[src/rtl/arbiter_8_v_if.sv]
// rtl/arbiter_8_v_if.sv - request/grant bundle between requesters and arbiter_8_v
//
// Signals:
//   i_req      [7:0] request vector, one bit per requester (level)
//   i_release        current owner finished its use of the resource
//   o_gnt      [7:0] one-hot grant, all zeros when idle
//   o_gnt_code [2:0] binary index of the owner, held while idle
//   o_gnt_v          grant active (OR of o_gnt)
//   o_timeout        one-cycle pulse on hold-limit forced release
// Modports: master = requester side, slave = arbiter side.
interface arbiter_8_v_if;
  logic [7:0] i_req;
  logic       i_release;
  logic [7:0] o_gnt;
  logic [2:0] o_gnt_code;
  logic       o_gnt_v;
  logic       o_timeout;

  modport master (
    output i_req, i_release,
    input  o_gnt, o_gnt_code, o_gnt_v, o_timeout
  );

  modport slave (
    input  i_req, i_release,
    output o_gnt, o_gnt_code, o_gnt_v, o_timeout
  );
endinterface

[src/rtl/arbiter_8_v.sv]
// rtl/arbiter_8_v.sv - eight-requester arbiter with registered grant and hold limit
//
// Ports:
//   i_clk    single clock, rising edge
//   i_rst_n  asynchronous active-low reset
//   bus      arbiter_8_v_if.slave: i_req, i_release in; o_gnt, o_gnt_code,
//            o_gnt_v, o_timeout out (all outputs are flop outputs)
// Parameters:
//   HOLD_MAX  maximum cycles a grant may be held (1 .. 2**CNT_W-1)
//   CNT_W     hold counter width
// Configuration macro:
//   ARB_ROUND_ROBIN_EN  defined: rotating priority, last owner lowest;
//                       undefined: fixed priority, highest index wins.
module arbiter_8_v #(
  parameter int HOLD_MAX = 15,
  parameter int CNT_W    = 4
) (
  input logic          i_clk,
  input logic          i_rst_n,
  arbiter_8_v_if.slave bus
);

  typedef enum logic {IDLE, GRANT} state_t;

  localparam logic [CNT_W-1:0] HOLD_LIMIT = CNT_W'(HOLD_MAX - 1);

  state_t           state;
  logic [CNT_W-1:0] cnt;
  logic [7:0]       gnt_q;
  logic [2:0]       code_q;
  logic             gnt_v_q;
  logic             timeout_q;

  logic [2:0]       win_code;
  logic             win_v;

  logic             owner_req;
  logic             limit_hit;
  logic             release_now;

`ifdef ARB_ROUND_ROBIN_EN
  logic [2:0] rr_ptr;
  logic [2:0] idx;

  // Search order is ptr-1, ptr-2, ..., ptr (mod 8). Walk it backwards so the
  // last assignment made belongs to the highest-priority set request.
  always_comb begin
    win_code = 3'd0;
    idx      = 3'd0;
    for (int i = 8; i >= 1; i--) begin
      idx = rr_ptr - 3'(i);
      if (bus.i_req[idx]) win_code = idx;
    end
  end
`else
  // Fixed priority: ascending scan, so the highest set index is written last.
  always_comb begin
    win_code = 3'd0;
    for (int i = 0; i < 8; i++) begin
      if (bus.i_req[i]) win_code = 3'(i);
    end
  end
`endif

  assign win_v       = |bus.i_req;
  assign owner_req   = bus.i_req[code_q];
  assign limit_hit   = (cnt == HOLD_LIMIT);
  assign release_now = bus.i_release || !owner_req || limit_hit;

  always_ff @(posedge i_clk or negedge i_rst_n) begin
    if (!i_rst_n) begin
      state     <= IDLE;
      cnt       <= '0;
      gnt_q     <= 8'h00;
      code_q    <= 3'd0;
      gnt_v_q   <= 1'b0;
      timeout_q <= 1'b0;
`ifdef ARB_ROUND_ROBIN_EN
      rr_ptr    <= 3'd0;
`endif
    end else begin
      timeout_q <= 1'b0;
      case (state)
        IDLE: begin
          if (win_v) begin
            state   <= GRANT;
            gnt_q   <= 8'd1 << win_code;
            code_q  <= win_code;
            gnt_v_q <= 1'b1;
            cnt     <= '0;
`ifdef ARB_ROUND_ROBIN_EN
            rr_ptr  <= win_code;
`endif
          end
        end
        GRANT: begin
          if (release_now) begin
            state     <= IDLE;
            gnt_q     <= 8'h00;
            gnt_v_q   <= 1'b0;
            // Timeout only when the limit is the sole reason for release.
            timeout_q <= limit_hit && !bus.i_release && owner_req;
          end else begin
            cnt <= cnt + 1'b1;
          end
        end
        default: state <= IDLE;
      endcase
    end
  end

  assign bus.o_gnt      = gnt_q;
  assign bus.o_gnt_code = code_q;
  assign bus.o_gnt_v    = gnt_v_q;
  assign bus.o_timeout  = timeout_q;

endmodule

[src/flat_wrapper.sv]
// flat-port wrapper written by rule: the top's interface ports become plain ports
module arbiter_8_v_flat 
#(
  parameter int HOLD_MAX = 15,
  parameter int CNT_W    = 4
)
  (i_clk, i_rst_n, bus_i_req, bus_i_release, bus_o_gnt, bus_o_gnt_code, bus_o_gnt_v, bus_o_timeout);
  arbiter_8_v_if bus_i ();
  input logic i_clk;
  input logic i_rst_n;
  input wire logic [$bits(bus_i.i_req)-1:0] bus_i_req;
  input wire logic [$bits(bus_i.i_release)-1:0] bus_i_release;
  output wire logic [$bits(bus_i.o_gnt)-1:0] bus_o_gnt;
  output wire logic [$bits(bus_i.o_gnt_code)-1:0] bus_o_gnt_code;
  output wire logic [$bits(bus_i.o_gnt_v)-1:0] bus_o_gnt_v;
  output wire logic [$bits(bus_i.o_timeout)-1:0] bus_o_timeout;
  assign bus_i.i_req = bus_i_req;
  assign bus_i.i_release = bus_i_release;
  assign bus_o_gnt = bus_i.o_gnt;
  assign bus_o_gnt_code = bus_i.o_gnt_code;
  assign bus_o_gnt_v = bus_i.o_gnt_v;
  assign bus_o_timeout = bus_i.o_timeout;
  arbiter_8_v #(.HOLD_MAX(HOLD_MAX), .CNT_W(CNT_W)) u_core (.i_clk(i_clk), .i_rst_n(i_rst_n), .bus(bus_i));
endmodule
[config.mk]
export PLATFORM = ihp-sg13g2
export DESIGN_NAME = arbiter_8_v_flat
export DESIGN_NICKNAME = d
export VERILOG_FILES = /design/src/rtl/arbiter_8_v_if.sv /design/src/rtl/arbiter_8_v.sv /design/src/flat_wrapper.sv
export SDC_FILE = /design/constraint.sdc
export NUM_CORES = 1
export LEC_CHECK = 0
export ABC_AREA = 0
export BUFFER_PORTS_ARGS = -buffer_cell sg13g2_buf_2
export CORE_UTILIZATION = 40
export DETAILED_ROUTE_END_ITERATION = 16
export GPL_TIMING_DRIVEN = 0
export HOLD_SLACK_MARGIN = 0.03
export PLACE_DENSITY = 0.68
export SYNTH_ARGS = -nofsm -noshare
export SYNTH_HDL_FRONTEND = slang
export SYNTH_SLANG_ARGS = --single-unit
[constraint.sdc]
create_clock -name i_clk -period 1.4 [get_ports i_clk]
set_input_delay 0.07 -clock i_clk [delete_from_list [all_inputs] [get_ports i_clk]]
set_output_delay 0.07 -clock i_clk [all_outputs]
set_load 0.01 [all_outputs]
# Word level (Yosys, flattened, before mapping)
# Index checks and enable logic that the tools add are counted.
[classes]
shift = 1
addsub = 1
muxes = 23
n_eq_ne = 4
n_bitwise = 1
reduce_logical = 10
magnitude_cmp = 1
[op_table]
columns = ["cell", "n"]
rows = [
  ["$mux W3", 6],
  ["$mux W8", 2],
  ["$pmux W8 S2", 1],
  ["$mux W1", 8],
  ["$mux W4", 2],
  ["$pmux W4 S2", 1],
  ["$reduce_or A8 Y1", 1],
  ["$shl A1 B3 Y8 const A", 1],
  ["$reduce_and A2 Y1", 3],
  ["$add A4 B1 Y4 const B", 1],
  ["$eq A4 B4 Y1 const B", 1],
  ["$lt A3 B4 Y1 const B", 1],
  ["$ne A2 B2 Y1 const B", 2],
  ["$pmux W1 S2", 2],
  ["$bmux W1 S3", 1],
  ["$logic_and A1 B1 Y1", 2],
  ["$logic_not A1 Y1", 2],
  ["$logic_or A1 B1 Y1", 2],
  ["$ne A2 B1 Y1 const B", 1],
  ["$not A1 Y1", 1],
]
[word_totals]
elab_cells = 47
reg_bits = 18
output_inout_bits = 13
input_bits = 11

# Longest topological paths before layout
# Gate-level depths: netlist of the first run.
[logic_depth]
ltp_word = 10
ltp_mapped = 6
depth_no_buf = 5

# Worst setup path before layout of the first run
# No wires, ideal clock.
[synth_timing]
path_type = "reg-to-reg"
start = "register u_core.code_q[0], in the netlist u_core.bus.o_gnt_code[0]"
end = "register u_core.gnt_q[0], in the netlist u_core.bus.o_gnt[0]"
t_required_ps = 1278
n_path_buf = 1
path_stages_with_launch = 7
setup_ps = 122
arrival_ps = 1026
period_less_slack_ps = 1147
path_slack_ps = 253
path_cell_list = "dfrbpq_1 mux2_2 nor3_2 nor4_2 a22oi_1 buf_4 mux2_1"
[synth_via]
elab_chain_cells = 7
[synth_rtl]
columns = ["element", "line", "source"]
rows = [
  ["start: declaration", "arbiter_8_v.sv:30", "logic [2:0] code_q;"],
  ["start signal: assignment", "arbiter_8_v.sv:88", "code_q <= win_code;"],
  ["$bmux W1 S3", "arbiter_8_v.sv:66", "assign owner_req = bus.i_req[code_q];"],
  ["$mux W1 (not written as such)", "arbiter_8_v.sv:66", ""],
  ["$logic_not A1 Y1", "arbiter_8_v.sv:68", "assign release_now = bus.i_release || !owner_req || limit_hit;"],
  ["$logic_or A1 B1 Y1 (2 in series)", "arbiter_8_v.sv:68", ""],
  ["$ne A2 B2 Y1 (no line)", "--", ""],
  ["$reduce_and A2 Y1 (no line)", "--", ""],
  ["end signal: assignment", "arbiter_8_v.sv:87", "gnt_q <= 8'd1 << win_code;"],
  ["end: declaration", "arbiter_8_v.sv:29", "logic [7:0] gnt_q;"],
]
# No other way between the ends. The select of a mux whose other input is x is not followed.
# A chain may end at the register's enable or synchronous reset.

# Worst setup path after layout of the first run
[layout_timing]
start = "register u_core.code_q[0], in the netlist u_core.bus.o_gnt_code[0]"
end = "register u_core.cnt[1]"
[layout_via]
elab_chain_cells = 7
[layout_rtl]
columns = ["element", "line", "source"]
rows = [
  ["$bmux W1 S3", "arbiter_8_v.sv:66", ""],
  ["$mux W1 (not written as such)", "arbiter_8_v.sv:66", ""],
  ["$logic_not A1 Y1", "arbiter_8_v.sv:68", ""],
  ["$logic_or A1 B1 Y1 (2 in series)", "arbiter_8_v.sv:68", ""],
  ["$ne A2 B2 Y1 (no line)", "--", ""],
  ["$reduce_and A2 Y1 (no line)", "--", ""],
  ["end signal: assignment", "arbiter_8_v.sv:104", "cnt <= cnt + 1'b1;"],
  ["end: declaration", "arbiter_8_v.sv:28", "logic [CNT_W-1:0] cnt;"],
]
# No other way between the ends. The select of a mux whose other input is x is not followed.

==> impl_metrics.csv, run 1 <==
group,metric,value,unit
status,outcome,"complete, no violations",
floorplanning,core_region_area,4318,sq um
floorplanning,die_y,102.6,um
routing,drtPass1Iterations,4,
synth,yosys.area.top_type,"dfrbpq_1",
clocking,clk_latency,0.20,ns
clocking,clk_pin_slew,0.06,ns
synth,synth_fp_nets,122,
global_routing,grt_max_degree,9,
synth,synth_cell_types,27,
synth,ys_ff_latch,18,
placement,place.gp.congestion,0.4550,
floorplanning,die_x,102.6,um
finish,nets,158,
routing,vias_per_cell,6.014,
finish,syn_to_final_growth,17.18,%
synth,synthTopCellsByCount,"dfrbpq_1, inv_1, o21ai_1, nand2_1, a21oi_1",
synth,synth-seq-area-share,48.26,%
floorplanning,rows,17,
synth,synth.top_cell.area_share,48.26,%
synth,ys_warn_count,1,
synth,avgSynthCellArea,16.46,sq um
routing,ant_nets,0,
pwr,powerDensity,739.1,nW/um^2
timing,hold_ws,0.07588,ns
global_routing,grt_pass1_wl,5688,um
clocking,cts-root-buf,"buf_2",
routing,drtIter0Drc,55,
critical_path,start_kind,"flop",
critical_path,critPathKind,"reg2reg",
clocking,cts_hold_buffers,0,
pwr,p_comb_share,28.0,%
placement,hpwlAfterDp,2752,um
global_routing,gr-total-overflow,0,
global_routing,antenna_found_initial,0,
timing,drv_slew,0,
pwr,power.switching,434.2,uW
pwr,power_frac_seq,60.1,%
timing,skew,0.01260,ns
placement,dp_cells,138,
global_routing,grtUsageTotal,5.017,%
floorplanning,die_area,10520,sq um
floorplanning,tap_cells,0,
timing,setup_violations,0,
critical_path,required,1.49,ns
clocking,cts.sinks,18,
synth,synthFlopType,"dfrbpq_1",
clocking,htreeDepth,2,
pwr,p_int,1148,uW
critical_path,critPathArrivalTime,1.34,ns
finish,drive_gt1_share,27.89,%
timing,worstMarginPinSlew,0.2927,ns
critical_path,endpoint_kind,"flop",
pwr,peakVddDrop,5.988,mV
timing,hold_violations,0,
placement,port_buffers,23,
synth,netlist_area,1827,sq um
routing,wl_per_cell,23.37,um
hold_path,hold_path.class,"in2reg",
pwr,leakagePower,0.1430,uW
routing,drc,0,
timing,post-route-period-util,89.85,%
critical_path,ff2ff_path_depth,7,
finish,diodes,0,
floorplanning,ios,24,
timing,finalCriticalPeriod,1.258,ns
pwr,pwr-share-clk,11.9,%
timing,rsz0062_at_grt,"no",
finish,layout.cells.non_filler,147,
routing,vias,884,
synth,syn_inst,111,
synth,synthTopCellsByArea,"dfrbpq_1, o21ai_1, inv_1",
timing,drv_fanout,0,
hold_path,hold_depth,3,
flow_run,maxCapViolCount,0,
critical_path,path_max_fanout,6,
pwr,switching_share,27.44,%
clocking,cts_tree,"built",
clocking,cts_buffer_depth,2,
timing,slew_headroom,88.33,%
global_routing,first_global_vias,889,
clocking,cts_inserted_buffers,5,
timing,fmax,0.7950,GHz
finish,final_util,49.58,%
floorplanning,initial_core_util,42.31,%
routing,routed_wl,3435,um
[area by class of cell]
type / instances / area (sq um)
inverter: 18 / 97.98
sequential: 18 / 885.4
clock buffer: 5 / 45.36
clock inverter: 2 / 10.89
timing repair buffer: 29 / 254.0
fill: 267 / 2177
multi-input combinational: 74 / 832.8
buffer: 1 / 14.52
[worst max-delay path: stages, from the launching register on]
cell and delay, ns:
dfrbpq_2 0.24, mux2_1 0.20, o21ai_1 0.16, nor4_2 0.07, buf_1 0.08, buf_1 0.11, a221oi_1 0.18, or3_1 0.11
[path summary, 6_finish.rpt]
path / from / end / slack, ns
min reg2reg: u_core.bus.o_gnt_v / u_core.bus.o_gnt_v / 0.30
min: bus_i_req[6] / u_core.bus.o_gnt[6] / 0.08
max reg2reg: u_core.bus.o_gnt_code[0] / u_core.cnt[1] / 0.14
max in group asynchronous: i_rst_n / u_core.bus.o_gnt_v / 0.93
min in group asynchronous: i_rst_n / u_core.cnt[3] / 0.16
max: u_core.bus.o_gnt_code[0] / u_core.cnt[1] / 0.14
[power groups by stage]
stage	Sequential, uW	Combinational [uW]	Clock (uW)
final	951	443	188
after detailed placement	960	435	0
after floorplan	955	272	0
after global placement	950	417	0
after CTS	948	442	194
after global routing	966	500	219
[repair_timing]
action / CTS / global route
pin swaps: 1 / 2
setup buffers: 1 / 1
resized for setup: 0 / 3
setup endpoints to repair: 8 / 8
[cell usage in the layout (no fill, tap or decap), types with 2 or more instances in the layout]
master	n
nand3_1	3
dfrbpq_1	16
nor3_2	3
buf_1	5
nor4_1	3
a21oi_1	5
nor2_1	3
inv_1	20
mux2_2	2
o21ai_1	15
buf_2	29
dfrbpq_2	2
mux2_1	4
nand2b_1	3
or2_1	2
nor2b_1	4
nor4_2	3
nand2_1	6
a221oi_1	2
and2_1	2
or3_1	2
nor3_1	4
and4_1	2
[stage by stage]
stage,power [uW],instance area (sq um),setup WS [ns],setup TNS [ns]
finish,1582,2141,0.1421,0
global route,1685,2141,0.05246,0
floorplan,1227,1827,0.2526,0
global placement,1367,2036,0.1435,0
detailed placement,1394,2065,-0.03986,-0.1611
CTS,1583,2128,0.04791,0
[registers in the layout (all words and copies together) (netlist names)]
signal and flops:
u_core.state 1, u_core.bus.o_gnt_v 1, u_core.bus.o_timeout 1, u_core.cnt 4, u_core.bus.o_gnt_code 3, u_core.bus.o_gnt 8
[kinds of logic after synthesis]
logic type             synth area share (%)
AND/OR/NAND/NOR                       25.82
buffers and inverters                 6.157
AO/OA/AOI/OAI                         12.81
multiplexers                          6.157
XOR/XNOR                             0.7945
flip-flops                            48.26
[per-layer routing]
metal,wire length [um],global-route usage (%)
Metal2,1970,14.01
Metal3,1399,7.026
Metal4,65,0
Metal5,0,0
No activity file was read; power rests on OpenSTA's default activity.
==> inputs of run 2 (changes only) <==
--- a/config.mk
+++ b/config.mk
@@ -12,6 +12,7 @@
 export GPL_TIMING_DRIVEN = 0
 export HOLD_SLACK_MARGIN = 0.03
 export PLACE_DENSITY = 0.68
+export SETUP_SLACK_MARGIN = 0.2
 export SYNTH_ARGS = -nofsm -noshare
 export SYNTH_HDL_FRONTEND = slang
 export SYNTH_SLANG_ARGS = --single-unit
==> run 2 against run 1 <==
  * Routed wire length grew 4.0%
  * Sequential share of layout area down 1.7 points
  * First-iteration DRC count up 60%
  * Clock-buffer cell count stayed put
  * Global-route usage up 0.069 points
  * Non-clock buffer count up 6
  * Cell count increased by 4.1%
  * Fmax is 6.4% higher
==> impl_metrics.csv, run 2 (synthesis gave the netlist of run 1 again) <==
group,metric,value,unit
placement,port_buffers,23,
timing,slew_headroom,88.02,%
clocking,cts_tree,"built",
clocking,cts-root-buf,"buf_2",
finish,diodes,0,
routing,vias,904,
timing,finalSetupTns,0,ns
placement,hpwlAfterDp,2752,um
routing,drc,0,
timing,drv_fanout,0,
critical_path,path_max_fanout,5,
timing,hold_violations,0,
hold_path,hold_depth,3,
critical_path,critPathKind,"reg2reg",
routing,wl_per_cell,23.35,um
hold_path,holdPathEnd,"u_core.bus.o_gnt[6]",
placement,place.gp.congestion,0.4550,
critical_path,crit_chain,"mux2_1, o21ai_1, nor4_2, a22oi_1, buf_4, buf_1, mux2_1",
pwr,total_power,1646,uW
finish,drive_gt1_share,29.41,%
finish,final_common_cell,"buf_2",
timing,skew,0.01186,ns
floorplanning,ios,24,
finish,most-common-layout-cells,"buf_2, inv_1, dfrbpq_1, o21ai_1, buf_1",
routing,ant_nets,0,
floorplanning,rows,17,
finish,syn_to_final_growth,22.14,%
critical_path,critPathArrivalTime,1.26,ns
finish,multiInputGateArea,847.3,sq um
placement,dp_cells,138,
clocking,cts.sinks,18,
timing,worstMarginPinSlew,0.3003,ns
timing,rsz0062_at_grt,"yes",
floorplanning,tap_cells,0,
routing,vias_per_cell,5.908,
clocking,htreeDepth,2,
hold_path,hp-start,"bus_i_req[6]",
pwr,powerDensity,737.6,nW/um^2
global_routing,gr-total-overflow,0,
timing,setup_violations,0,
global_routing,grt_max_degree,9,
routing,drtIter0Drc,88,
clocking,cts_buffer_depth,2,
floorplanning,initial_core_util,42.31,%
critical_path,endpoint_kind,"flop",
finish,regArea,885.4,sq um
critical_path,cp_common_cell,"mux2_1",
floorplanning,die_y,102.6,um
critical_path,start_kind,"flop",
floorplanning,die_x,102.6,um
status,outcome,"complete, no violations",
global_routing,antenna_found_initial,0,
finish,nFillCells,258,
clocking,clk_pin_slew,0.06,ns
global_routing,grtUsageTotal,5.086,%
flow_run,maxCapViolCount,0,
critical_path,ff2ff_path_depth,7,
critical_path,r2r_start,"u_core.bus.o_gnt_code[0]",
critical_path,required,1.48,ns
routing,drtPass1Iterations,4,
timing,fmax,0.8463,GHz
floorplanning,core_region_area,4318,sq um
hold_path,hold_path.class,"in2reg",
timing,post-route-period-util,84.41,%
pwr,peakVddDrop,7.783,mV
critical_path,crit_path_top_delay_cell,"dfrbpq_2",
pwr,leakagePower,0.1399,uW
clocking,cts_hold_buffers,0,
critical_path,slowest_delay,0.23,ns
finish,nets,164,
routing,routed_wl,3573,um
critical_path,worstReg2RegEnd,"u_core.bus.o_gnt[0]",
timing,drv_slew,0,
floorplanning,die_area,10520,sq um
clocking,cts_inserted_buffers,5,
global_routing,first_global_vias,898,
finish,largest_register_ffs,8,
timing,finalCriticalPeriod,1.182,ns
critical_path,reg2reg_slack,0.22,ns
global_routing,grt_pass1_wl,5781,um
clocking,clk_latency,0.19,ns
finish,layout.cells.non_filler,153,
## run 2: area by class of cell
type | count | area share, %
inverter | 18 | 4.390
buffer | 1 | 0.6504
sequential | 18 | 39.67
clock inverter | 2 | 0.4878
timing repair buffer | 35 | 14.80
multi-input combinational | 74 | 37.97
clock buffer | 5 | 2.033
## run 2: worst max-delay path by stage
stage	start	endpoint	slack, ns	depth (start not counted)
global route	u_core.bus.o_gnt_code[0]	u_core.bus.o_gnt[3]	0.14	7
detailed placement	u_core.bus.o_gnt_code[0]	u_core.bus.o_gnt[3]	-0.04	7
global placement	u_core.bus.o_gnt_code[0]	u_core.bus.o_gnt[0]	0.14	6
finish	u_core.bus.o_gnt_code[0]	u_core.bus.o_gnt[0]	0.22	7
floorplan	u_core.bus.o_gnt_code[0]	u_core.bus.o_gnt[0]	0.25	6
CTS	u_core.bus.o_gnt_code[0]	u_core.bus.o_gnt[3]	0.20	7
## run 2: through the flow
| stage | utilization, % | instance area, sq um | setup WS, ns | hold WS, ns |
|---|---|---|---|---|
| floorplan | - | 1827 | 0.2526 | 0.1656 |
| global placement | 47.14 | 2036 | 0.1435 | 0.2698 |
| detailed placement | 47.82 | 2065 | -0.03986 | 0.2765 |
| CTS | 50.38 | 2175 | 0.1970 | 0.06710 |
| global route | 51.68 | 2232 | 0.1381 | 0.06247 |
| finish | 51.68 | 2232 | 0.2183 | 0.07515 |
## run 2: timing repair
action	4_1_cts	5_1_grt
gates resized for setup	7	3
hold endpoints to repair	0	0
setup endpoints to repair	13	13
cloned	0	0
pin swaps	4	8
setup buffers	4	4
## run 2: critical path, delay by kind of cell, from the launching register on
family                 cells  cell delay, ns
and+or+nand+nor            1            0.07
AOI/OAI and AO/OA          2            0.23
DFF                        1            0.23
buffers and inverters      2            0.19
muxes                      2            0.34
## run 2: per-layer routing
metal   global-route usage [%]  up-vias  wire [um]
Metal5                       0        -          0
Metal4                       0        0         88
Metal3                   7.026       14       1406
Metal2                   14.34      407       2079
Metal1                       -      483          -
## run 2: report_power, final
part           internal, uW  switching (uW)
combinational           261             248
clock                  75.2             112
sequential              863            87.2
